This design was run with a modified .lib file in place of the original IHP SG13G2 PDK's. Gate delays, capacitances and power were changed (see the excerpt below), so these are not the results of the original IHP SG13G2. The PDK's .lef, .gds and wire RC files are unchanged.

$ cat src/rtl/muldiv_pkg.sv
// -----------------------------------------------------------------------------
// muldiv_pkg
// Shared definitions for the MIPS multiply/divide sequencer: operation
// encodings, controller state encoding, iteration-step mode and the helper
// that sizes the iteration counter.
// -----------------------------------------------------------------------------
package muldiv_pkg;

   localparam int MD_WIDTH = 32;

   // Operation encodings as presented on the op input.
   typedef enum logic [1:0] {
      OP_MULT  = 2'b00,
      OP_MULTU = 2'b01,
      OP_DIV   = 2'b10,
      OP_DIVU  = 2'b11
   } md_op_e;

   typedef enum logic [1:0] {
      ST_IDLE,
      ST_PREP,
      ST_RUN,
      ST_FIX
   } md_state_e;

   // Selects what the shared iteration datapath does this cycle.
   typedef enum logic {
      MODE_MUL,
      MODE_DIV
   } step_mode_e;

   // Iteration counter width: enough bits to count 0 .. w-1.
   function automatic int cnt_width(input int w);
      return (w > 1) ? $clog2(w) : 1;
   endfunction

endpackage

$ cat src/rtl/muldiv_step.sv
// -----------------------------------------------------------------------------
// muldiv_step
// One combinational iteration of the multiply/divide datapath, built around a
// single WIDTH+1 bit adder/subtractor.
//   Multiply (shift-add, LSB first): {acc, sh} holds {partial product,
//     remaining multiplier}; add the operand when sh[0] is set, then shift the
//     whole pair right by one.
//   Divide (restoring): {acc, sh} holds {partial remainder, dividend/quotient};
//     shift left by one, trial-subtract the operand from the top WIDTH+1 bits
//     and shift the quotient bit into sh[0].
// Ports:
//   i_mode  : MODE_MUL or MODE_DIV
//   i_acc   : accumulator / partial remainder
//   i_sh    : multiplier / dividend-quotient shift register
//   i_opnd  : multiplicand / divisor magnitude
//   o_acc   : next accumulator
//   o_sh    : next shift register
// -----------------------------------------------------------------------------
module muldiv_step
   import muldiv_pkg::*;
#(
   parameter int WIDTH = MD_WIDTH
) (
   input  step_mode_e       i_mode,
   input  logic [WIDTH-1:0] i_acc,
   input  logic [WIDTH-1:0] i_sh,
   input  logic [WIDTH-1:0] i_opnd,
   output logic [WIDTH-1:0] o_acc,
   output logic [WIDTH-1:0] o_sh
);

   logic [WIDTH:0] w_a;
   logic [WIDTH:0] w_b;
   logic [WIDTH:0] w_cin;
   logic [WIDTH:0] w_sum;
   logic           w_qbit;

   // NOTE: every signal driven in an always_comb gets a default first, so no
   // path through the block leaves it unassigned and no latch is inferred.
   always_comb begin
      w_a   = {1'b0, i_acc};
      w_b   = '0;
      w_cin = '0;
      if (i_mode == MODE_DIV) begin
         // a - b computed as a + ~b + 1 on the shared adder.
         w_a   = {i_acc, i_sh[WIDTH-1]};
         w_b   = ~{1'b0, i_opnd};
         w_cin = {{WIDTH{1'b0}}, 1'b1};
      end else if (i_sh[0]) begin
         w_b = {1'b0, i_opnd};
      end
   end

   assign w_sum = w_a + w_b + w_cin;

   // The partial remainder is always below the divisor, so the shifted value is
   // below twice the divisor and a clear top bit of the difference means the
   // subtraction did not go negative (this also covers a set top bit in w_a).
   assign w_qbit = ~w_sum[WIDTH];

   always_comb begin
      o_acc = w_sum[WIDTH:1];
      o_sh  = {w_sum[0], i_sh[WIDTH-1:1]};
      if (i_mode == MODE_DIV) begin
         o_acc = w_qbit ? w_sum[WIDTH-1:0] : w_a[WIDTH-1:0];
         o_sh  = {i_sh[WIDTH-2:0], w_qbit};
      end
   end

endmodule

$ cat src/rtl/muldiv_ctrl.sv
// -----------------------------------------------------------------------------
// muldiv_ctrl
// Multi-cycle sequencer for MIPS MULT/MULTU/DIV/DIVU. Owns the architectural
// HI/LO registers and drives muldiv_step for WIDTH iterations per operation.
// Sequence: IDLE -> PREP (signs, magnitudes) -> RUN (WIDTH steps) -> FIX
// (sign fix / divide-by-zero override, HI/LO write) -> IDLE.
// Ports:
//   i_clk, i_reset        : clock, asynchronous active-high reset
//   i_start, i_op         : operation request (sampled in IDLE only) and opcode
//   i_rs_val, i_rt_val    : multiplicand/dividend, multiplier/divisor
//   i_hi_we, i_lo_we      : MTHI/MTLO write enables (IDLE only)
//   i_wdata               : MTHI/MTLO data
//   o_busy                : state is not IDLE
//   o_done                : one-cycle pulse after HI/LO were written by an op
//   o_div_zero            : pulses with o_done when the divisor was zero
//   o_hi, o_lo            : architectural HI/LO
// -----------------------------------------------------------------------------
module muldiv_ctrl
   import muldiv_pkg::*;
#(
   parameter int WIDTH = MD_WIDTH
) (
   input  logic             i_clk,
   input  logic             i_reset,
   input  logic             i_start,
   input  logic [1:0]       i_op,
   input  logic [WIDTH-1:0] i_rs_val,
   input  logic [WIDTH-1:0] i_rt_val,
   input  logic             i_hi_we,
   input  logic             i_lo_we,
   input  logic [WIDTH-1:0] i_wdata,
   output logic             o_busy,
   output logic             o_done,
   output logic             o_div_zero,
   output logic [WIDTH-1:0] o_hi,
   output logic [WIDTH-1:0] o_lo
);

   localparam int CNT_W = cnt_width(WIDTH);
   localparam logic [CNT_W-1:0] CNT_LAST = CNT_W'(WIDTH - 1);

   md_state_e          r_state;
   md_state_e          w_state_nxt;
   logic [CNT_W-1:0]   r_cnt;
   md_op_e             r_op;
   logic [WIDTH-1:0]   r_rs;
   logic [WIDTH-1:0]   r_rt;
   logic [WIDTH-1:0]   r_acc;
   logic [WIDTH-1:0]   r_sh;
   logic [WIDTH-1:0]   r_opnd;
   logic               r_neg_q;      // product / quotient must be negated
   logic               r_neg_r;      // remainder must be negated
   logic               r_div_zero;   // divisor was zero for this op
   logic [WIDTH-1:0]   r_hi;
   logic [WIDTH-1:0]   r_lo;
   logic               r_done;
   logic               r_dz_pulse;

   logic               w_is_div;
   logic               w_signed;
   step_mode_e         w_mode;
   logic [WIDTH-1:0]   w_rs_abs;
   logic [WIDTH-1:0]   w_rt_abs;
   logic [WIDTH-1:0]   w_acc_nxt;
   logic [WIDTH-1:0]   w_sh_nxt;
   logic [2*WIDTH-1:0] w_prod_f;
   logic [WIDTH-1:0]   w_quo_f;
   logic [WIDTH-1:0]   w_rem_f;

   assign w_is_div = (r_op == OP_DIV) || (r_op == OP_DIVU);
   assign w_signed = (r_op == OP_MULT) || (r_op == OP_DIV);
   assign w_mode   = w_is_div ? MODE_DIV : MODE_MUL;

   // Magnitudes for signed ops; -2^(WIDTH-1) maps onto itself, which is the
   // correct unsigned magnitude.
   assign w_rs_abs = (w_signed && r_rs[WIDTH-1]) ? -r_rs : r_rs;
   assign w_rt_abs = (w_signed && r_rt[WIDTH-1]) ? -r_rt : r_rt;

   assign w_prod_f = r_neg_q ? -{r_acc, r_sh} : {r_acc, r_sh};
   assign w_quo_f  = r_neg_q ? -r_sh  : r_sh;
   assign w_rem_f  = r_neg_r ? -r_acc : r_acc;

   muldiv_step #(
      .WIDTH (WIDTH)
   ) u_step (
      .i_mode (w_mode),
      .i_acc  (r_acc),
      .i_sh   (r_sh),
      .i_opnd (r_opnd),
      .o_acc  (w_acc_nxt),
      .o_sh   (w_sh_nxt)
   );

   // ---------------- FSM ----------------
   always_ff @(posedge i_clk or posedge i_reset) begin
      if (i_reset) begin
         r_state <= ST_IDLE;
      end else begin
         r_state <= w_state_nxt;
      end
   end

   always_comb begin
      w_state_nxt = r_state;
      case (r_state)
         ST_IDLE: if (i_start) w_state_nxt = ST_PREP;
         ST_PREP: w_state_nxt = ST_RUN;
         ST_RUN:  if (r_cnt == CNT_LAST) w_state_nxt = ST_FIX;
         ST_FIX:  w_state_nxt = ST_IDLE;
         default: w_state_nxt = ST_IDLE;
      endcase
   end

   // ---------------- datapath and HI/LO ----------------
   // NOTE: sequential state is written with non-blocking assignments only, so
   // every register samples the values from before the edge.
   // NOTE: the working registers are reset along with HI/LO even though they
   // are reloaded before use; an abort then leaves no stale operand behind.
   always_ff @(posedge i_clk or posedge i_reset) begin
      if (i_reset) begin
         r_cnt      <= '0;
         r_op       <= OP_MULT;
         r_rs       <= '0;
         r_rt       <= '0;
         r_acc      <= '0;
         r_sh       <= '0;
         r_opnd     <= '0;
         r_neg_q    <= 1'b0;
         r_neg_r    <= 1'b0;
         r_div_zero <= 1'b0;
         r_hi       <= '0;
         r_lo       <= '0;
         r_done     <= 1'b0;
         r_dz_pulse <= 1'b0;
      end else begin
         r_done     <= 1'b0;
         r_dz_pulse <= 1'b0;
         case (r_state)
            ST_IDLE: begin
               if (i_start) begin
                  // start wins over a simultaneous MTHI/MTLO
                  r_op <= md_op_e'(i_op);
                  r_rs <= i_rs_val;
                  r_rt <= i_rt_val;
               end else begin
                  if (i_hi_we) r_hi <= i_wdata;
                  if (i_lo_we) r_lo <= i_wdata;
               end
            end
            ST_PREP: begin
               r_neg_q    <= w_signed & (r_rs[WIDTH-1] ^ r_rt[WIDTH-1]);
               r_neg_r    <= w_signed & r_rs[WIDTH-1];
               r_div_zero <= w_is_div && (r_rt == '0);
               r_acc      <= '0;
               r_sh       <= w_is_div ? w_rs_abs : w_rt_abs;
               r_opnd     <= w_is_div ? w_rt_abs : w_rs_abs;
               r_cnt      <= '0;
            end
            ST_RUN: begin
               r_acc <= w_acc_nxt;
               r_sh  <= w_sh_nxt;
               r_cnt <= r_cnt + CNT_W'(1);
            end
            ST_FIX: begin
               if (!w_is_div) begin
                  r_hi <= w_prod_f[2*WIDTH-1:WIDTH];
                  r_lo <= w_prod_f[WIDTH-1:0];
               end else if (r_div_zero) begin
                  r_hi <= r_rs;
                  r_lo <= '1;
               end else begin
                  r_hi <= w_rem_f;
                  r_lo <= w_quo_f;
               end
               r_done     <= 1'b1;
               r_dz_pulse <= r_div_zero;
            end
            default: ;
         endcase
      end
   end

   assign o_busy     = (r_state != ST_IDLE);
   assign o_done     = r_done;
   assign o_div_zero = r_dz_pulse;
   assign o_hi       = r_hi;
   assign o_lo       = r_lo;

endmodule
$ cat config.mk
export PLATFORM = ihp-sg13g2
export DESIGN_NAME = muldiv_ctrl
export DESIGN_NICKNAME = d
export VERILOG_FILES = /design/src/rtl/muldiv_pkg.sv /design/src/rtl/muldiv_step.sv /design/src/rtl/muldiv_ctrl.sv
export SDC_FILE = /design/constraint.sdc
export NUM_CORES = 1
export LEC_CHECK = 0
export BUFFER_PORTS_ARGS = -buffer_cell sg13g2_buf_2
export CAP_MARGIN = 20
export CORE_ASPECT_RATIO = 0.9
export CORE_MARGIN = 25
export CORE_UTILIZATION = 47
export DETAILED_ROUTE_END_ITERATION = 8
export LIB_FILES = /design/modified/sg13g2_stdcell_typ_1p20V_25C.lib
export PLACE_DENSITY = 0.65
export SLEW_MARGIN = 20
export SYNTH_ARGS = -nofsm -noshare
export SYNTH_HDL_FRONTEND = slang
export SYNTH_SLANG_ARGS = --single-unit
$ cat constraint.sdc
create_clock -name i_clk -period 10.5 [get_ports i_clk]
set_input_delay 2.1 -clock i_clk [delete_from_list [all_inputs] [get_ports i_clk]]
set_output_delay 2.1 -clock i_clk [all_outputs]
set_load 0.05 [all_outputs]
$ cat ihp-sg13g2_excerpts/config.mk
# From ihp-sg13g2/config.mk (excerpt)
# A value set with ?= is a default, which the design's own settings replace.
export DONT_USE_CELLS += \
sg13g2_lgcp_1 \
sg13g2_sighold \
sg13g2_slgcp_1 \
sg13g2_dfrbp_2
export IO_PLACER_V ?= Metal2
export IO_PLACER_H ?= Metal3
export CORE_MARGIN ?= 17.5
export PLACE_DENSITY ?= 0.65
export MIN_ROUTING_LAYER    ?= Metal2
export MAX_ROUTING_LAYER    ?= Metal5
$ cat ihp-sg13g2_excerpts/tech.lef
# From ihp-sg13g2/lef/sg13g2_tech.lef (excerpt)
LAYER Metal1
  TYPE ROUTING ;
  DIRECTION HORIZONTAL ;
  PITCH 0.42 ;
  WIDTH 0.16 ;
END Metal1
LAYER Metal2
  TYPE ROUTING ;
  DIRECTION VERTICAL ;
  PITCH 0.48 ;
  WIDTH 0.20 ;
END Metal2
LAYER Metal3
  TYPE ROUTING ;
  DIRECTION HORIZONTAL ;
  PITCH 0.42 ;
  WIDTH 0.20 ;
END Metal3
LAYER Metal4
  TYPE ROUTING ;
  DIRECTION VERTICAL ;
  PITCH 0.48 ;
  WIDTH 0.20 ;
END Metal4
LAYER Metal5
  TYPE ROUTING ;
  DIRECTION HORIZONTAL ;
  PITCH 0.42 ;
  WIDTH 0.20 ;
END Metal5
# From ihp-sg13g2/lef/sg13g2_stdcell.lef (excerpt)
SITE CoreSite
  CLASS CORE ;
  SIZE 0.48 BY 3.78 ;
END CoreSite
$ cat ihp-sg13g2_excerpts/setRC.tcl
# From ihp-sg13g2/setRC.tcl (excerpt)
# Resistance in kohm and capacitance in pF, per um of wire. Final timing uses extracted values instead.
set_layer_rc -layer Metal2 -resistance 2.53519E-03 -capacitance 1.69121E-04
set_layer_rc -layer Metal3 -resistance 1.54329E-03 -capacitance 1.82832E-04
set_layer_rc -layer Metal4 -resistance 6.31424E-04 -capacitance 1.66454E-04
set_layer_rc -layer Metal5 -resistance 6.84051E-04 -capacitance 8.57431E-05
set_wire_rc -signal -resistance 2.07259E-03 -capacitance 1.73072E-04
set_wire_rc -clock -resistance 2.48603E-03 -capacitance 1.44812E-04
$ cat ihp-sg13g2_excerpts/modified/cells.lib
/* modified .lib (not the original values) */
/* Excerpt of the modified library that the flow read. Cells: for some kinds of gate, the type with
   the most total area after synthesis (run 1). It also covers part of the worst setup path after
   synthesis (run 1). Delay tables are given for some arcs of that path, cut to the rows and columns
   near its slews and loads. Of an arc's conditions, only those that set its delay on the path are
   kept. Further tables are examples, with their first few index points only. Other cells,
   attributes and tables are omitted. */
/* /design/modified/sg13g2_stdcell_typ_1p20V_25C.lib (modified) */
library (sg13g2_stdcell_typ_1p20V_25C) {
  delay_model : table_lookup;
  capacitive_load_unit (1,pf);
  leakage_power_unit : "1pW";
  time_unit : "1ns";
  voltage_unit : "1V";
  input_threshold_pct_fall : 50;
  input_threshold_pct_rise : 50;
  nom_voltage : 1.2;
  output_threshold_pct_fall : 50;
  output_threshold_pct_rise : 50;
  slew_lower_threshold_pct_fall : 20;
  slew_lower_threshold_pct_rise : 20;
  slew_upper_threshold_pct_fall : 80;
  slew_upper_threshold_pct_rise : 80;
  power_lut_template (POWER_7x7ds1) {
    variable_1 : input_transition_time;
    variable_2 : total_output_net_capacitance;
  }
  lu_table_template (TIMING_DELAY_7x7ds1) {
    variable_1 : input_net_transition;
    variable_2 : total_output_net_capacitance;
  }
  power_lut_template (passive_POWER_7x1ds1) {
    variable_1 : input_transition_time;
  }
  cell (sg13g2_a21oi_1) {
    area : 9.072;
    cell_leakage_power : 159.123;
    pin (Y) {
      direction : "output";
      function : "!((A1*A2)+B1)";
      timing () {
        related_pin : "A1";
        timing_sense : negative_unate;
        timing_type : combinational;
        cell_rise (TIMING_DELAY_7x7ds1) {
          index_1 ("0.0186, 0.0966, 0.174");
          index_2 ("0.001, 0.0234");
          values ( \
            "0.0394046, 0.150111", \
            "0.0610242, 0.177376", \
            "0.0728587, 0.2003" \
          );
        }
      }
    }
    pin (A1) {
      direction : "input";
      capacitance : 0.00289336;
    }
    pin (A2) {
      direction : "input";
      capacitance : 0.00292751;
    }
    pin (B1) {
      direction : "input";
      capacitance : 0.00276316;
    }
  }
  cell (sg13g2_and2_1) {
    area : 9.072;
    cell_leakage_power : 180.269;
    pin (X) {
      direction : "output";
      function : "(A*B)";
      timing () {
        related_pin : "B";
        timing_sense : positive_unate;
        timing_type : combinational;
        cell_rise (TIMING_DELAY_7x7ds1) {
          index_1 ("0.0186, 0.0966, 0.174");
          index_2 ("0.001, 0.0234, 0.039");
          values ( \
            "0.0793681, 0.156472, 0.205293", \
            "0.113996, 0.191984, 0.240867", \
            "0.137603, 0.216933, 0.26588" \
          );
        }
      }
    }
    pin (A) {
      direction : "input";
      capacitance : 0.00269511;
    }
    pin (B) {
      direction : "input";
      capacitance : 0.00268829;
    }
  }
  cell (sg13g2_buf_1) {
    area : 7.2576;
    cell_leakage_power : 282.412;
    pin (X) {
      direction : "output";
      function : "A";
      timing () {
        related_pin : "A";
        timing_sense : positive_unate;
        timing_type : combinational;
        cell_rise (TIMING_DELAY_7x7ds1) {
          index_1 ("0.0186, 0.0966, 0.174");
          index_2 ("0.0234, 0.039");
          values ( \
            "0.128, 0.176369", \
            "0.165643, 0.214091", \
            "0.189565, 0.237921" \
          );
        }
      }
    }
    pin (A) {
      direction : "input";
      capacitance : 0.00221812;
    }
  }
  cell (sg13g2_dfrbpq_1) {
    area : 48.9888;
    cell_leakage_power : 1209.92;
    pin (Q) {
      direction : "output";
      function : "IQ";
      timing () {
        related_pin : "CLK";
        timing_sense : non_unate;
        timing_type : rising_edge;
        cell_rise (TIMING_DELAY_7x7ds1) {
          index_1 ("0.0186, 0.0966");
          index_2 ("0.001, 0.0234, 0.039");
          values ( \
            "0.139118, 0.197185, 0.235736", \
            "0.172556, 0.231135, 0.269789" \
          );
        }
      }
    }
    pin (CLK) {
      direction : "input";
      capacitance : 0.00254811;
      internal_power () {
        rise_power (passive_POWER_7x1ds1) {
          index_1 ("0.0186, 0.0966, 0.174");
          values ( \
            "0.00850604, 0.00820859, 0.00822891" \
          );
        }
      }
    }
    pin (D) {
      direction : "input";
      capacitance : 0.00130605;
    }
    pin (RESET_B) {
      direction : "input";
      capacitance : 0.00467973;
    }
    ff (IQ,IQN) {
      clear : "RESET_B'";
      clocked_on : "CLK";
      next_state : "D";
    }
  }
  cell (sg13g2_inv_1) {
    area : 5.4432;
    cell_leakage_power : 85.6844;
    pin (Y) {
      direction : "output";
      function : "!(A)";
      timing () {
        related_pin : "A";
        timing_sense : negative_unate;
        timing_type : combinational;
        cell_rise (TIMING_DELAY_7x7ds1) {
          index_1 ("0.0186, 0.0966");
          index_2 ("0.001, 0.0234, 0.039");
          values ( \
            "0.0213873, 0.0882928, 0.133262", \
            "0.0414267, 0.132474, 0.179236" \
          );
        }
      }
    }
    pin (A) {
      direction : "input";
      capacitance : 0.0030395;
    }
  }
  cell (sg13g2_mux2_1) {
    area : 18.144;
    cell_leakage_power : 477.898;
    pin (X) {
      direction : "output";
      function : "(!S*A0)+(S*A1)";
      timing () {
        related_pin : "A1";
        timing_sense : positive_unate;
        timing_type : combinational;
        cell_fall (TIMING_DELAY_7x7ds1) {
          index_1 ("0.0186, 0.0966");
          index_2 ("0.001, 0.0234, 0.039");
          values ( \
            "0.089234, 0.158027, 0.192542", \
            "0.118381, 0.188082, 0.222777" \
          );
        }
      }
      timing () {
        related_pin : "S";
        timing_sense : negative_unate;
        timing_type : combinational;
        when : "(A0 * !A1)";
        cell_fall (TIMING_DELAY_7x7ds1) {
          index_1 ("0.0966, 0.174");
          index_2 ("0.001, 0.0234");
          values ( \
            "0.158233, 0.218957", \
            "0.177805, 0.238421" \
          );
        }
      }
      internal_power () {
        related_pin : "S";
        rise_power (POWER_7x7ds1) {
          index_1 ("0.0186, 0.0966, 0.174");
          index_2 ("0.001, 0.0234, 0.039");
          values ( \
            "0.0061722, 0.00643101, 0.00644971", \
            "0.00611009, 0.00635578, 0.00639549", \
            "0.00608888, 0.00628642, 0.0063283" \
          );
        }
      }
    }
    pin (A0) {
      direction : "input";
      capacitance : 0.0025303;
    }
    pin (A1) {
      direction : "input";
      capacitance : 0.002625;
    }
    pin (S) {
      direction : "input";
      capacitance : 0.00459578;
    }
  }
  cell (sg13g2_nand2_1) {
    area : 7.2576;
    cell_leakage_power : 124.306;
    pin (Y) {
      direction : "output";
      function : "!(A*B)";
      timing () {
        related_pin : "A";
        timing_sense : negative_unate;
        timing_type : combinational;
        cell_rise (TIMING_DELAY_7x7ds1) {
          index_1 ("0.0186, 0.0966, 0.174");
          index_2 ("0.001, 0.0234, 0.039");
          values ( \
            "0.027716, 0.10597, 0.158717", \
            "0.0533208, 0.158006, 0.212635", \
            "0.0660987, 0.199236, 0.260389" \
          );
        }
      }
    }
    pin (A) {
      direction : "input";
      capacitance : 0.00285707;
    }
    pin (B) {
      direction : "input";
      capacitance : 0.00294834;
    }
  }
  cell (sg13g2_nor2_1) {
    area : 7.2576;
    cell_leakage_power : 186.578;
    pin (Y) {
      direction : "output";
      function : "!(A+B)";
      timing () {
        related_pin : "A";
        timing_sense : negative_unate;
        timing_type : combinational;
        cell_rise (TIMING_DELAY_7x7ds1) {
          index_1 ("0.0186, 0.0966");
          index_2 ("0.001, 0.0234, 0.039");
          values ( \
            "0.0444648, 0.183292, 0.278458", \
            "0.0695472, 0.216282, 0.311768" \
          );
        }
      }
    }
    pin (A) {
      direction : "input";
      capacitance : 0.00249336;
    }
    pin (B) {
      direction : "input";
      capacitance : 0.00239363;
    }
  }
  cell (sg13g2_o21ai_1) {
    area : 9.072;
    cell_leakage_power : 263.411;
    pin (Y) {
      direction : "output";
      function : "!((A1+A2)*B1)";
      timing () {
        related_pin : "A1";
        timing_sense : negative_unate;
        timing_type : combinational;
        cell_rise (TIMING_DELAY_7x7ds1) {
          index_1 ("0.0186, 0.0966, 0.174");
          index_2 ("0.001, 0.0234, 0.039");
          values ( \
            "0.0721888, 0.241517, 0.357463", \
            "0.102976, 0.276515, 0.392766", \
            "0.122995, 0.306466, 0.423143" \
          );
        }
      }
      internal_power () {
        related_pin : "B1";
        rise_power (POWER_7x7ds1) {
          index_1 ("0.0186, 0.0966, 0.174");
          index_2 ("0.001, 0.0234, 0.039");
          values ( \
            "0.000897593, 0.00116979, 0.00116575", \
            "0.000816306, 0.00104469, 0.00106534", \
            "0.000894894, 0.000968022, 0.00104029" \
          );
        }
      }
    }
    pin (A1) {
      direction : "input";
      capacitance : 0.0023938;
    }
    pin (A2) {
      direction : "input";
      capacitance : 0.00237183;
    }
    pin (B1) {
      direction : "input";
      capacitance : 0.00227884;
    }
  }
  cell (sg13g2_or2_1) {
    area : 9.072;
    cell_leakage_power : 242.428;
    pin (X) {
      direction : "output";
      function : "(A+B)";
      timing () {
        related_pin : "A";
        timing_sense : positive_unate;
        timing_type : combinational;
        cell_rise (TIMING_DELAY_7x7ds1) {
          index_1 ("0.0186, 0.0966");
          index_2 ("0.001, 0.0234, 0.039");
          values ( \
            "0.047348, 0.102766, 0.13925", \
            "0.0785655, 0.134424, 0.170952" \
          );
        }
      }
    }
    pin (A) {
      direction : "input";
      capacitance : 0.00182687;
    }
    pin (B) {
      direction : "input";
      capacitance : 0.00169987;
    }
  }
  cell (sg13g2_xnor2_1) {
    area : 14.5152;
    cell_leakage_power : 305.784;
    pin (Y) {
      direction : "output";
      function : "!(A^B)";
      timing () {
        related_pin : "A";
        timing_sense : non_unate;
        timing_type : combinational;
        cell_rise (TIMING_DELAY_7x7ds1) {
          index_1 ("0.0186, 0.0966, 0.174");
          index_2 ("0.001, 0.0234, 0.039");
          values ( \
            "0.0456927, 0.156589, 0.232131", \
            "0.0688278, 0.18361, 0.259458", \
            "0.0831996, 0.206948, 0.283452" \
          );
        }
      }
    }
    pin (A) {
      direction : "input";
      capacitance : 0.00449743;
    }
    pin (B) {
      direction : "input";
      capacitance : 0.00407065;
    }
  }
}
Results with the modified .lib:
# ---- Cells and area after synthesis (run 1), for the excerpt's cell types
# cell_type count total_area_um2
set synth_cells_by_type {}
lappend synth_cells_by_type {dfrbpq_1 238 11659.3}
lappend synth_cells_by_type {o21ai_1 410 3719.5}
lappend synth_cells_by_type {mux2_1 136 2467.6}
lappend synth_cells_by_type {nand2_1 339 2460.3}
lappend synth_cells_by_type {buf_1 293 2126.5}
lappend synth_cells_by_type {xnor2_1 120 1741.8}
lappend synth_cells_by_type {a21oi_1 186 1687.4}
lappend synth_cells_by_type {nor2_1 162 1175.7}
lappend synth_cells_by_type {and2_1 70 635.0}
lappend synth_cells_by_type {inv_1 67 364.7}
lappend synth_cells_by_type {or2_1 29 263.1}
lappend synth_cells_by_type {{types not in the excerpt (27)} 647 7544.5}
lappend synth_cells_by_type {{all cells} 2697 35845.5}

# ---- Slew, load and delay along the worst setup path after synthesis (run 1)
# Ideal clock, no wire load.
dict set report synth_launch {
  path_kind {input port to flip-flop}
  input_arrival_ns 2.1000
}
# cell_type arc edge_in_out in_slew_ns fanout output_load_pF cell_delay_ns
set synth_path_arcs {}
lappend synth_path_arcs {nor2_1 {A -> Y} {fall -> rise} 0.0000 3 0.0086 0.0847}
lappend synth_path_arcs {and2_1 {B -> X} {rise -> rise} 0.1185 1 0.0022 0.1250}
lappend synth_path_arcs {buf_1 {A -> X} {rise -> rise} 0.0290 10 0.0328 0.1622}
lappend synth_path_arcs {buf_1 {A -> X} {rise -> rise} 0.1572 10 0.0331 0.2144}
lappend synth_path_arcs {mux2_1 {S -> X} {rise -> fall} 0.1592 1 0.0026 0.1784}
lappend synth_path_arcs {mux2_1 {A1 -> X} {fall -> fall} 0.0349 1 0.0013 0.0963}
dict set report synth_capture {
  t_arrival_ns 2.9610
  required_time_ns 10.3924
  setup_slack_ns 7.4314
}

Results with the modified .lib:
==> results.md, run 1 <==
* Fmax at 0.233 GHz
* Synthesized net count at 2,800
* Status: finished clean
* Ys flop type: dfrbpq_1
* RR Startpoint: r_op[1]
* Non-Filler Instances at 2,819
* Drt drc at 0
* Max-fanout violation count at 0
* PortBufs at 169
* Hold EP: r_opnd[9]
* Yosys synthesis warning count at 1
* Hold path depth at 2
* Final GP Congestion at 0.530
* Clk buf depth at 3
* Total gr overflow at 0
* RR Endpoint: r_acc[15]
* Max VDD drop at 3.13 mV
* Final period util at 40.9%
* Num CTS Buffers at 39
* LEAKAGE at around 4.7 uW
* Final ANT Viol Nets at 0
* Final WL at a little under 100,000 um
* H-Tree Depth at 3
* CTS tree: built
* Drt pass-1 iters at 5
* HPWL Detailed at 79,700 um
* Distinct cell type count after synthesis at 38
* Resized Gates After CTS at 0
* CTS Hold Bufs at 0
* Clk pin slew, worst setup/hold paths at 30 ps
* Synthesis-stage register bit count at around 240
* IO Count at 170
* CP arrival at 4480 ps
* Layout cell share with drive strength beyond 1 at 8.27%
* Slew Limit Headroom at 77.5%
* Setup-failing EPs final at 0
* Per-cell routed wire length at around 34 um
* Vias per std cell at 6.93
* Post-CTS setup buffer count at 0
* CP required at about 11,000 ps
* Fin worst setup slack at 6210 ps
* Worst Hold Launch: r_opnd[9]
* RSZ-0062 raised after global routing: no
* R2R setup slack at 6210 ps
* WS Path Type: flip-flop to flip-flop
* Initial antenna violation count at 0
* Max Cap Viol at 0
* Die H at 312 um
* Total global-route track usage at between 10% and 20%
* Root Buffer: buf_16
* Clk sinks at between 200 and 250
* Die X at 341 um
* Min Tclk post-route at about 4300 ps
* Slew @ Worst Pin at 565 ps
* Clock latency at the later pin of the worst-skew pair at ~300 ps
* P per Cell Area at between 100 and 150 nW/um2
* CP startpoint kind: flip-flop
* Effective utilization at floorplan at about half
* Mean post-synth cell area at 13.3 um2
* Largest net degree at the start of global routing at 9
* CP Max Fanout at 8
* Pre-CTS setup slack at 6380 ps
* Area of the mapped netlist at between 30,000 and 40,000 um2
* Tapcell count at 0
* DIE AREA at ~110,000 um2
* Vias in the first global route at 19,208
* Post-Syn Instances at roughly 2,700
* Row count at between 60 and 70
* Placed cell count at 2,777
* Vias post-DR at 19,527
* Core area at 74,600 um2
* Setup TNS at 0 ps
* N_diodes at 0
* Hold Path Class: flip-flop to flip-flop
* Crit end category: flip-flop
* First-pass GRT wire length at 143,000 um
* Hold violation count in the final report at 0
* DR iter-0 viols at 1,500
* FF-to-FF path depth at 21
* Post-synthesis sequential area ratio at 32.5%
* NumNets Final at 2,921
* Final Slew Violations at 0
* Post-route clock skew at roughly 12 ps
* Area delta synth->final at 6.07%
[cell usage in the layout, fill, tap and decap left out, types with 67 or more instances in the layout]
master / n
a21oi_1: 186
a22oi_1: 91
and2_1: 70
buf_1: 294
buf_2: 169
dfrbpq_1: 238
inv_1: 67
mux2_1: 136
nand2_1: 339
nand2b_1: 70
nor2_1: 162
o21ai_1: 410
xnor2_1: 120
[through the flow]
| step | total power, uW | utilization [%] | hold WS (ps) | instance area, um2 |
|---|---|---|---|---|
| 6_report | 5310 | 50.9 | 271 | 38000 |
| 2_1_floorplan | 3710 | - | 267 | 35800 |
| 3_5_place_dp | 4580 | 48.4 | 256 | 36200 |
| 4_1_cts | 5240 | 50.9 | 271 | 38000 |
| 3_3_place_gp | 4520 | 48.4 | 247 | 36200 |
| 5_1_grt | 5680 | 50.9 | 287 | 38000 |
[worst max-delay path by stage]
stage / startpoint / cells after the start / slack (ps) / end
after floorplan: i_reset / 1 / 4430 / o_div_zero
after global routing: r_op[1] / 20 / 5830 / r_acc[14]
final: r_op[1] / 21 / 6210 / r_acc[15]
after global placement: i_reset / 8 / 6520 / o_hi[25]
after CTS: r_op[1] / 21 / 6350 / r_acc[15]
after detailed placement: r_op[1] / 20 / 6380 / r_acc[14]
[worst max-delay path, stage by stage, from the launching register on]
cell and delay (ps):
dfrbpq_1 180, buf_1 150, buf_1 200, buf_1 180, nand2b_2 230, buf_1 210, o21ai_1 130, a221oi_1 140
nor4_1 200, a22oi_1 160, nor4_1 360, o21ai_1 310, a22oi_1 260, xnor2_1 260, buf_1 230, buf_1 220
buf_1 190, buf_1 220, nor2_1 90, xnor2_1 90, a21oi_1 70, nand2b_1 90
[layer usage]
metal	part of all wire, %	wire length (um)	track usage (%)
Metal2	46	44200	25.4
Metal4	5.2	5050	0.865
Metal5	1.2	1160	0.457
Metal3	48	46400	20.0
[sequential cells by signal, indices dropped and copies added (netlist names)]
signal      count
o_hi           32
o_lo           32
r_acc          32
r_opnd         32
r_rs           32
r_rt           32
r_sh           32
r_cnt           5
r_op            2
r_state         2
o_div_zero      1
o_done          1
r_div_zero      1
r_neg_q         1
r_neg_r         1
[Yosys cell counts, types with 16 or more instances]
cell	n	area (um2)
a21o_1	36	457
a21oi_1	186	1690
a221oi_1	49	711
a22oi_1	91	987
and2_1	70	635
buf_1	293	2130
buf_2	46	417
buf_4	27	392
buf_8	16	377
dfrbpq_1	238	11700
inv_1	67	365
mux2_1	136	2470
nand2_1	339	2460
nand2b_1	70	635
nand3_1	65	590
nand3b_1	24	305
nor2_1	162	1180
nor2b_1	48	435
nor3_1	49	445
o21ai_1	410	3720
or2_1	29	263
xnor2_1	120	1740
xor2_1	53	769
[where the power goes]
group	total, uW	internal [uW]	switching, uW
combinational	2830	890	1940
clock	655	369	282
sequential	1830	1410	415
total	5310	2670	2630
[cell type report]
type | count | area (um2)
inverters | 68 | 372
repair buffers | 463 | 3670
flip-flops and latches | 238 | 11700
fillers | 4412 | 36600
clock buffers | 41 | 1860
clock inverters | 1 | 7.26
multi-input cells | 2008 | 20500
[cell families after synthesis]
logic type	Yosys count	synth area share, %
AND/OR/NAND/NOR	927	22.1
AO/OA/AOI/OAI	772	21.1
buffers and inverters	451	10.4
flip-flops	238	32.5
XOR/XNOR	173	7.01
multiplexers	136	6.88
Power figures use the tool's default switching activity.
==> inputs of run 2 (changes only) <==
ABC_AREA = 1   (was not set)
PLACE_DENSITY = 0.66   (was 0.65)
clock period = 4.26 ns   (was 10.5 ns; I/O delays follow)
Results with the modified .lib:
==> run 2 against run 1 <==
  * Clock skew rose by 7.9 ps
  * Largest cell class unchanged
  * Worst hold slack lost 16 ps
  * Die area is 9.1% lower
  * Largest power group unchanged
==> results.md, run 2 <==
* Status: finished clean (unchanged)
* Vias in the first global route at 17,500 (was 19,208)
* Effective utilization at floorplan at 47.4% (was 48.0%)
* Max Cap Viol at 0 (unchanged)
* CP required at 4490 ps (was 10,680 ps)
* Final WL at 85,700 um (was 96,800 um)
* Pre-CTS setup slack at 378 ps (was 6380 ps)
* Vias post-DR at 18,063 (was 19,527)
* Most common cell in the netlist: a21oi_1 (was o21ai_1)
* CP Max Fanout at 8 (unchanged)
* Root Buffer: buf_8 (was buf_16)
* CP arrival at 4000 ps (was 4480 ps)
* Crit end category: flip-flop (unchanged)
* FF-to-FF path depth at 30 (was 21)
* Filler cell count in the final layout at 4,048 (was 4,412)
* Post-synthesis sequential area ratio at 36.4% (was 32.5%)
* Initial antenna violation count at 0 (unchanged)
* Total global-route track usage at 11.2% (was 11.6%)
* Distinct cell type count after synthesis at 38 (unchanged)
* Die X at 325 um (was 341 um)
* Final GP Congestion at 0.539 (was 0.530)
* NumNets Final at 2,890 (was 2,921)
* Fmax at 0.265 GHz (was 0.233 GHz)
* Clk pin slew, worst setup/hold paths at 30 ps (about the same)
* WL Metal2 at 40,100 um (was 44,200 um)
* Slew @ Worst Pin at 521 ps (was 565 ps)
* P per Cell Area at 343 nW/um2 (was 140 nW/um2)
* Final ANT Viol Nets at 0 (unchanged)
* Drt pass-1 iters at 5 (unchanged)
* Worst path bufs/invs at 6 (was 8)
* Worst path max stage delay at 240 ps (was 360 ps)
* Post-Syn Instances at 2,521 (was 2,697)
* Ranking of synthesized cells by area: dfrbpq_1 (36%), a21oi_1 (15%), nor2_1 (8.8%) (was dfrbpq_1 (33%), o21ai_1 (10%), mux2_1 (6.9%))
* Layout cell share with drive strength beyond 1 at 11.0% (was 8.27%)
* CP startpoint kind: flip-flop (unchanged)
* Hold path depth at 2 (unchanged)
* Max-fanout violation count at 0 (unchanged)
* Clock latency at the later pin of the worst-skew pair at 350 ps (was 300 ps)
* Per-cell routed wire length at 30.7 um (was 34.4 um)
* Setup TNS at 0 ps (unchanged)
* Worst Hold Launch: o_lo[2] (was r_opnd[9])
* Final Slew Violations at 0 (unchanged)
* Most instantiated cells after synthesis: a21oi_1 (527), nor2_1 (386), inv_1 (317) (was o21ai_1 (410), nand2_1 (339), buf_1 (293))
* Most common cell after layout, fill and taps aside: a21oi_1 (was o21ai_1)
* Hold EP: o_lo[2] (was r_opnd[9])
* Seq. cell area at 11,700 um2 (unchanged)
* Synthesis-stage register bit count at 238 (unchanged)
* N_diodes at 0 (unchanged)
* Vias per std cell at 6.48 (was 6.93)
* Area of the multi-input gates at 16,500 um2 (was 20,500 um2)
* Post-route clock skew at 19.9 ps (was 12.0 ps)
* Tapcell count at 0 (unchanged)
* Fin util at 51.9% (was 50.9%)
* Synthesized net count at 2,624 (was 2,800)
* Synth area leader: dfrbpq_1 (unchanged)
* Most frequent cells in the layout: a21oi_1 (527), nor2_1 (386), inv_1 (316), buf_1 (243), dfrbpq_1 (238) (was o21ai_1 (410), nand2_1 (339), buf_1 (294), dfrbpq_1 (238), a21oi_1 (186))
* IO Count at 170 (unchanged)
* Metal3 WL at 40,900 um (was 46,400 um)
* Mean post-synth cell area at 12.7 um2 (was 13.3 um2)
* H-Tree Depth at 3 (unchanged)
* Synth top area share at 36.4% (was 32.5%)
* Total gr overflow at 0 (unchanged)
* Hold violation count in the final report at 0 (unchanged)
* HPWL Detailed at 71,600 um (was 79,700 um)
* DIE AREA at 96,700 um2 (was 106,000 um2)
* Setup-failing EPs final at 0 (unchanged)
* CTS Hold Bufs at 0 (unchanged)
* Slowest cell on crit path: dfrbpq_1 (was nor4_1)
* Fin worst setup slack at 491 ps (was 6210 ps)
* Yosys synthesis warning count at 1 (unchanged)
* RR Endpoint: r_acc[8] (was r_acc[15])
* Top delay family on crit path: compound AO/OA/AOI/OAI gates (was buffers and inverters)
* Most frequent CP cell: a21oi_1 (was buf_1)
* Min Tclk post-route at 3770 ps (was 4290 ps)
* Slew Limit Headroom at 79.2% (was 77.5%)
* DR iter-0 viols at 1,237 (was 1,500)
* Area delta synth->final at 9.50% (was 6.07%)
* Max VDD drop at 16.4 mV (was 3.13 mV)
* WS Path Type: flip-flop to flip-flop (unchanged)
* Clk buf depth at 3 (unchanged)
* Final period util at 88.5% (was 40.9%)
* LEAKAGE at 4.16 uW (was 4.74 uW)
* PortBufs at 169 (unchanged)
* Core area at 67,500 um2 (was 74,600 um2)
* Resized Gates After CTS at 0 (unchanged)
* Clk sinks at 238 (unchanged)
* Drt drc at 0 (unchanged)
* Hold Path Class: flip-flop to flip-flop (unchanged)
* Area of the mapped netlist at 32,000 um2 (was 35,800 um2)
* RSZ-0062 raised after global routing: no (unchanged)
* Metal4 WL at 4470 um (was 5050 um)
* R2R setup slack at 490 ps (was 6210 ps)
* Row count at 65 (was 68)
* Largest net degree at the start of global routing at 9 (unchanged)
* CTS tree: built (unchanged)
* Num CTS Buffers at 39 (unchanged)
* First-pass GRT wire length at 127,000 um (was 143,000 um)
* Ys flop type: dfrbpq_1 (unchanged)
* Die H at 298 um (was 312 um)
* RR Startpoint: r_op[1] (unchanged)
==> run 2: how the worst max path moves through the flow <==
stage | from | to | slack (ps) | cells past startpoint
detailed placement | r_op[1] | r_acc[8] | 380 | 30
global placement | r_op[1] | r_acc[8] | 500 | 30
CTS | r_op[1] | r_acc[8] | 370 | 30
global route | r_sh[3] | o_hi[27] | 140 | 25
floorplan | i_reset | o_div_zero | 1310 | 1
finish | r_op[1] | r_acc[8] | 490 | 30
==> run 2: kinds of logic after synthesis <==
logic type	synth area share, %
flip-flops	36.4
AND/OR/NAND/NOR	20.4
multiplexers	1.08
XOR/XNOR	5.04
AO/OA/AOI/OAI	24.9
buffers and inverters	12.1
==> run 2: area by class of cell <==
| class | instances | share of cell area [%] |
|---|---|---|
| clock buffers | 41 | 4.75 |
| clock inverters | 1 | 0.0207 |
| inverters | 329 | 5.19 |
| multi-input cells | 1756 | 47.0 |
| flip-flops and latches | 238 | 33.3 |
| repair buffers | 423 | 9.79 |
==> run 2: what timing repair did <==
| action | CTS | global route |
|---|---|---|
| setup endpoints to repair | 0 | 9 |
| setup buffers | 0 | 2 |
| endpoints found under the hold margin | 0 | 0 |
==> run 2: metal layers <==
layer	vias up	global-route usage [%]	share of wire [%]
Metal5	-	0	0.20
Metal4	14	0.427	5.2
Metal3	649	19.4	48
Metal2	8382	25.8	47
Metal1	9018	-	-
==> run 2: where the power goes <==
part,internal [uW],switching [uW],total (uW)
logic,1760,4790,6550
registers,3440,528,3960
clock network,808,679,1490
==> run 2: tightest hold or removal path: stages, from the launching register on <==
cell      delay (ps)
dfrbpq_1         150
inv_1             30
a21oi_1           40
==> run 2: metrics by stage <==
step | total power, uW | area (um2) | hold slack, ps | std cells
after floorplan | 8360 | 32000 | 239 | 2521
after global placement | 10200 | 33300 | 250 | 2744
after detailed placement | 10400 | 33300 | 251 | 2744
after CTS | 11900 | 35000 | 259 | 2786
after global routing | 12900 | 35000 | 274 | 2788
final | 12000 | 35000 | 256 | 2788
==> inputs of run 3 (changes only) <==
GPL_TIMING_DRIVEN = 0   (was not set)
Results with the modified .lib:
==> run 3 against run 2 <==
  * Total power grew 7.0%
  * Non-clock buffer count grew 137
  * Wire length grew 20%
  * Critical path type unchanged
  * Largest power group unchanged
==> results.md, run 3 (synthesized netlist as in run 2, its figures left out) <==
* Status: finished clean (unchanged)
* RSZ-0062 raised after global routing: no (unchanged)
* Die H at 298 um (unchanged)
* Metal4 WL at 9490 um (was 4470 um)
* CTS tree: built (unchanged)
* Setup TNS at 0 ps (unchanged)
* Core area at 67,500 um2 (unchanged)
* Vias in the first global route at 18,643 (was 17,500)
* Min Tclk post-route at 4060 ps (was 3770 ps)
* PortBufs at 169 (unchanged)
* WS Path Type: flip-flop to flip-flop (unchanged)
* Crit end category: flip-flop (unchanged)
* CP Max Fanout at 8 (unchanged)
* Slew @ Worst Pin at 416 ps (was 521 ps)
* Most common cell after layout, fill and taps aside: a21oi_1 (unchanged)
* WL Metal2 at 43,600 um (was 40,100 um)
* Row count at 65 (unchanged)
* Max-fanout violation count at 0 (unchanged)
* FF-to-FF path depth at 36 (was 30)
* Slew Limit Headroom at 83.4% (was 79.2%)
* Critical Path End: r_acc[24] (was r_acc[8])
* Final period util at 95.3% (was 88.5%)
* CP startpoint kind: flip-flop (unchanged)
* Most frequent cells in the layout: a21oi_1 (527), nor2_1 (386), buf_1 (318), inv_1 (316), dfrbpq_1 (238) (was a21oi_1 (527), nor2_1 (386), inv_1 (316), buf_1 (243), dfrbpq_1 (238))
* H-Tree Depth at 3 (unchanged)
* Clk pin slew, worst setup/hold paths at 30 ps (about the same)
* Final Slew Violations at 0 (unchanged)
* Vias per std cell at 6.64 (was 6.48)
* Vias post-DR at 19,413 (was 18,063)
* Post-place instance area at 34,900 um2 (was 33,300 um2)
* First-pass GRT wire length at 146,000 um (was 127,000 um)
* Setup-failing EPs final at 0 (unchanged)
* Hold violation count in the final report at 0 (unchanged)
* Max Cap Viol at 0 (unchanged)
* Worst path max stage delay at 200 ps (was 240 ps)
* Metal3 WL at 47,900 um (was 40,900 um)
* Top delay family on crit path: compound AO/OA/AOI/OAI gates (unchanged)
* R2R setup slack at 200 ps (was 490 ps)
* WHS at 260 ps (was 256 ps)
* CP required at 4500 ps (was 4490 ps)
* Final GP Congestion at 0.532 (was 0.539)
* P per Cell Area at 350 nW/um2 (was 343 nW/um2)
* CP Launch Point: r_sh[0] (was r_op[1])
* Most frequent CP cell: a21oi_1 (unchanged)
* Hold Path Class: flip-flop to flip-flop (unchanged)
* Drt drc at 0 (unchanged)
* NumNets Final at 3,027 (was 2,890)
* Cell area after layout at 36,700 um2 (was 35,000 um2)
* Worst path depth at 36 (was 30)
* Final ANT Viol Nets at 0 (unchanged)
* Area of the multi-input gates at 16,500 um2 (about the same)
* HPWL Detailed at 85,800 um (was 71,600 um)
* DIE AREA at 96,700 um2 (unchanged)
* Drt pass-1 iters at 5 (unchanged)
* Per-cell routed wire length at 35.0 um (was 30.7 um)
* Seq. cell area at 11,700 um2 (unchanged)
* Post-route clock skew at 29.8 ps (was 19.9 ps)
* CTS Hold Bufs at 0 (unchanged)
* Fmax at 0.246 GHz (was 0.265 GHz)
* Effective utilization at floorplan at 47.4% (unchanged)
* Overall power at 12,900 uW (was 12,000 uW)
* CP arrival at 4300 ps (was 4000 ps)
* Pre-CTS setup slack at -632 ps (was 378 ps)
* LEAKAGE at 4.04 uW (was 4.16 uW)
* Filler cell count in the final layout at 3,964 (was 4,048)
* Final WL at 102,000 um (was 85,700 um)
* Hold path depth at 1 (was 2)
* Largest net degree at the start of global routing at 9 (unchanged)
* Total gr overflow at 0 (unchanged)
* RR Startpoint: r_sh[0] (was r_op[1])
* Area delta synth->final at 14.6% (was 9.50%)
* Max VDD drop at 16.0 mV (was 16.4 mV)
* Worst path bufs/invs at 11 (was 6)
* Root Buffer: buf_8 (unchanged)
* Slowest cell on crit path: o21ai_1 (was dfrbpq_1)
* Fin worst setup slack at 200 ps (was 491 ps)
* Tapcell count at 0 (unchanged)
* Clock latency at the later pin of the worst-skew pair at 360 ps (was 350 ps)
* DR iter-0 viols at 1,468 (was 1,237)
* Clk buf depth at 3 (unchanged)
* Initial antenna violation count at 0 (unchanged)
* RR Endpoint: r_acc[24] (was r_acc[8])
* Die X at 325 um (unchanged)
* Layout cell share with drive strength beyond 1 at 12.6% (was 11.0%)
* IO Count at 170 (unchanged)
* Num CTS Buffers at 39 (unchanged)
* Clk sinks at 238 (unchanged)
* Total global-route track usage at 13.4% (was 11.2%)
* N_diodes at 0 (unchanged)
[run 3: cell types whose count changed in the layout (fill, tap and decap cells not counted), sizes merged]
cell | previous run | this run
buf | 464 | 601
[run 3: area by class of cell]
type                       count  share of cell area, %
inverter                     329                   4.96
clock buffer                  41                   4.54
clock inverter                 1                 0.0198
sequential                   238                   31.8
timing repair buffer         362                   8.18
multi-input combinational   1756                   44.9
buffer                       198                   5.63
[run 3: power breakdown]
part	switching (uW)	internal, uW	total (uW)
Clock	692	808	1500
Combinational	5490	2050	7540
Sequential	373	3430	3810
Total	6560	6290	12900
[run 3: timing repair]
action,in CTS,in global routing
setup buffers,0,2
gates cloned,0,0
gates resized for setup,12,12
endpoints found under the setup margin,37,30
pin swaps,0,2
[run 3: worst reg2reg max path, delay by kind of cell (launching register included)]
family | cells | stage delay [ps]
xor gates and xnor gates | 1 | 70
AOI/OAI and AO/OA | 15 | 1590
buffers and inverters | 11 | 1390
DFF | 1 | 190
and+or+nand+nor | 9 | 730
[run 3: worst min-delay path by stage]
stage	start	end	slack (ps)
6_report	r_cnt[0]	r_cnt[0]	260
5_1_grt	o_lo[30]	o_lo[30]	280
4_1_cts	o_hi[27]	o_hi[27]	260
3_5_place_dp	o_hi[27]	o_hi[27]	250
3_3_place_gp	o_hi[13]	o_hi[13]	250
2_1_floorplan	r_cnt[0]	r_cnt[0]	240
[run 3: routing by layer]
metal   vias to the layer above  share of wire (%)  global-route usage [%]
Metal5                        -                1.4                   0.501
Metal4                       65                9.3                    1.30
Metal3                     1098                 47                    22.7
Metal2                     8960                 43                    29.8
Metal1                     9290                  -                       -
[run 3: stage by stage]
stage                     util, %  instances
after floorplan                 -       2521
after CTS                    54.3       2923
after detailed placement     51.8       2881
final                        54.4       2925
after global placement       49.7       2690
after global routing         54.4       2925
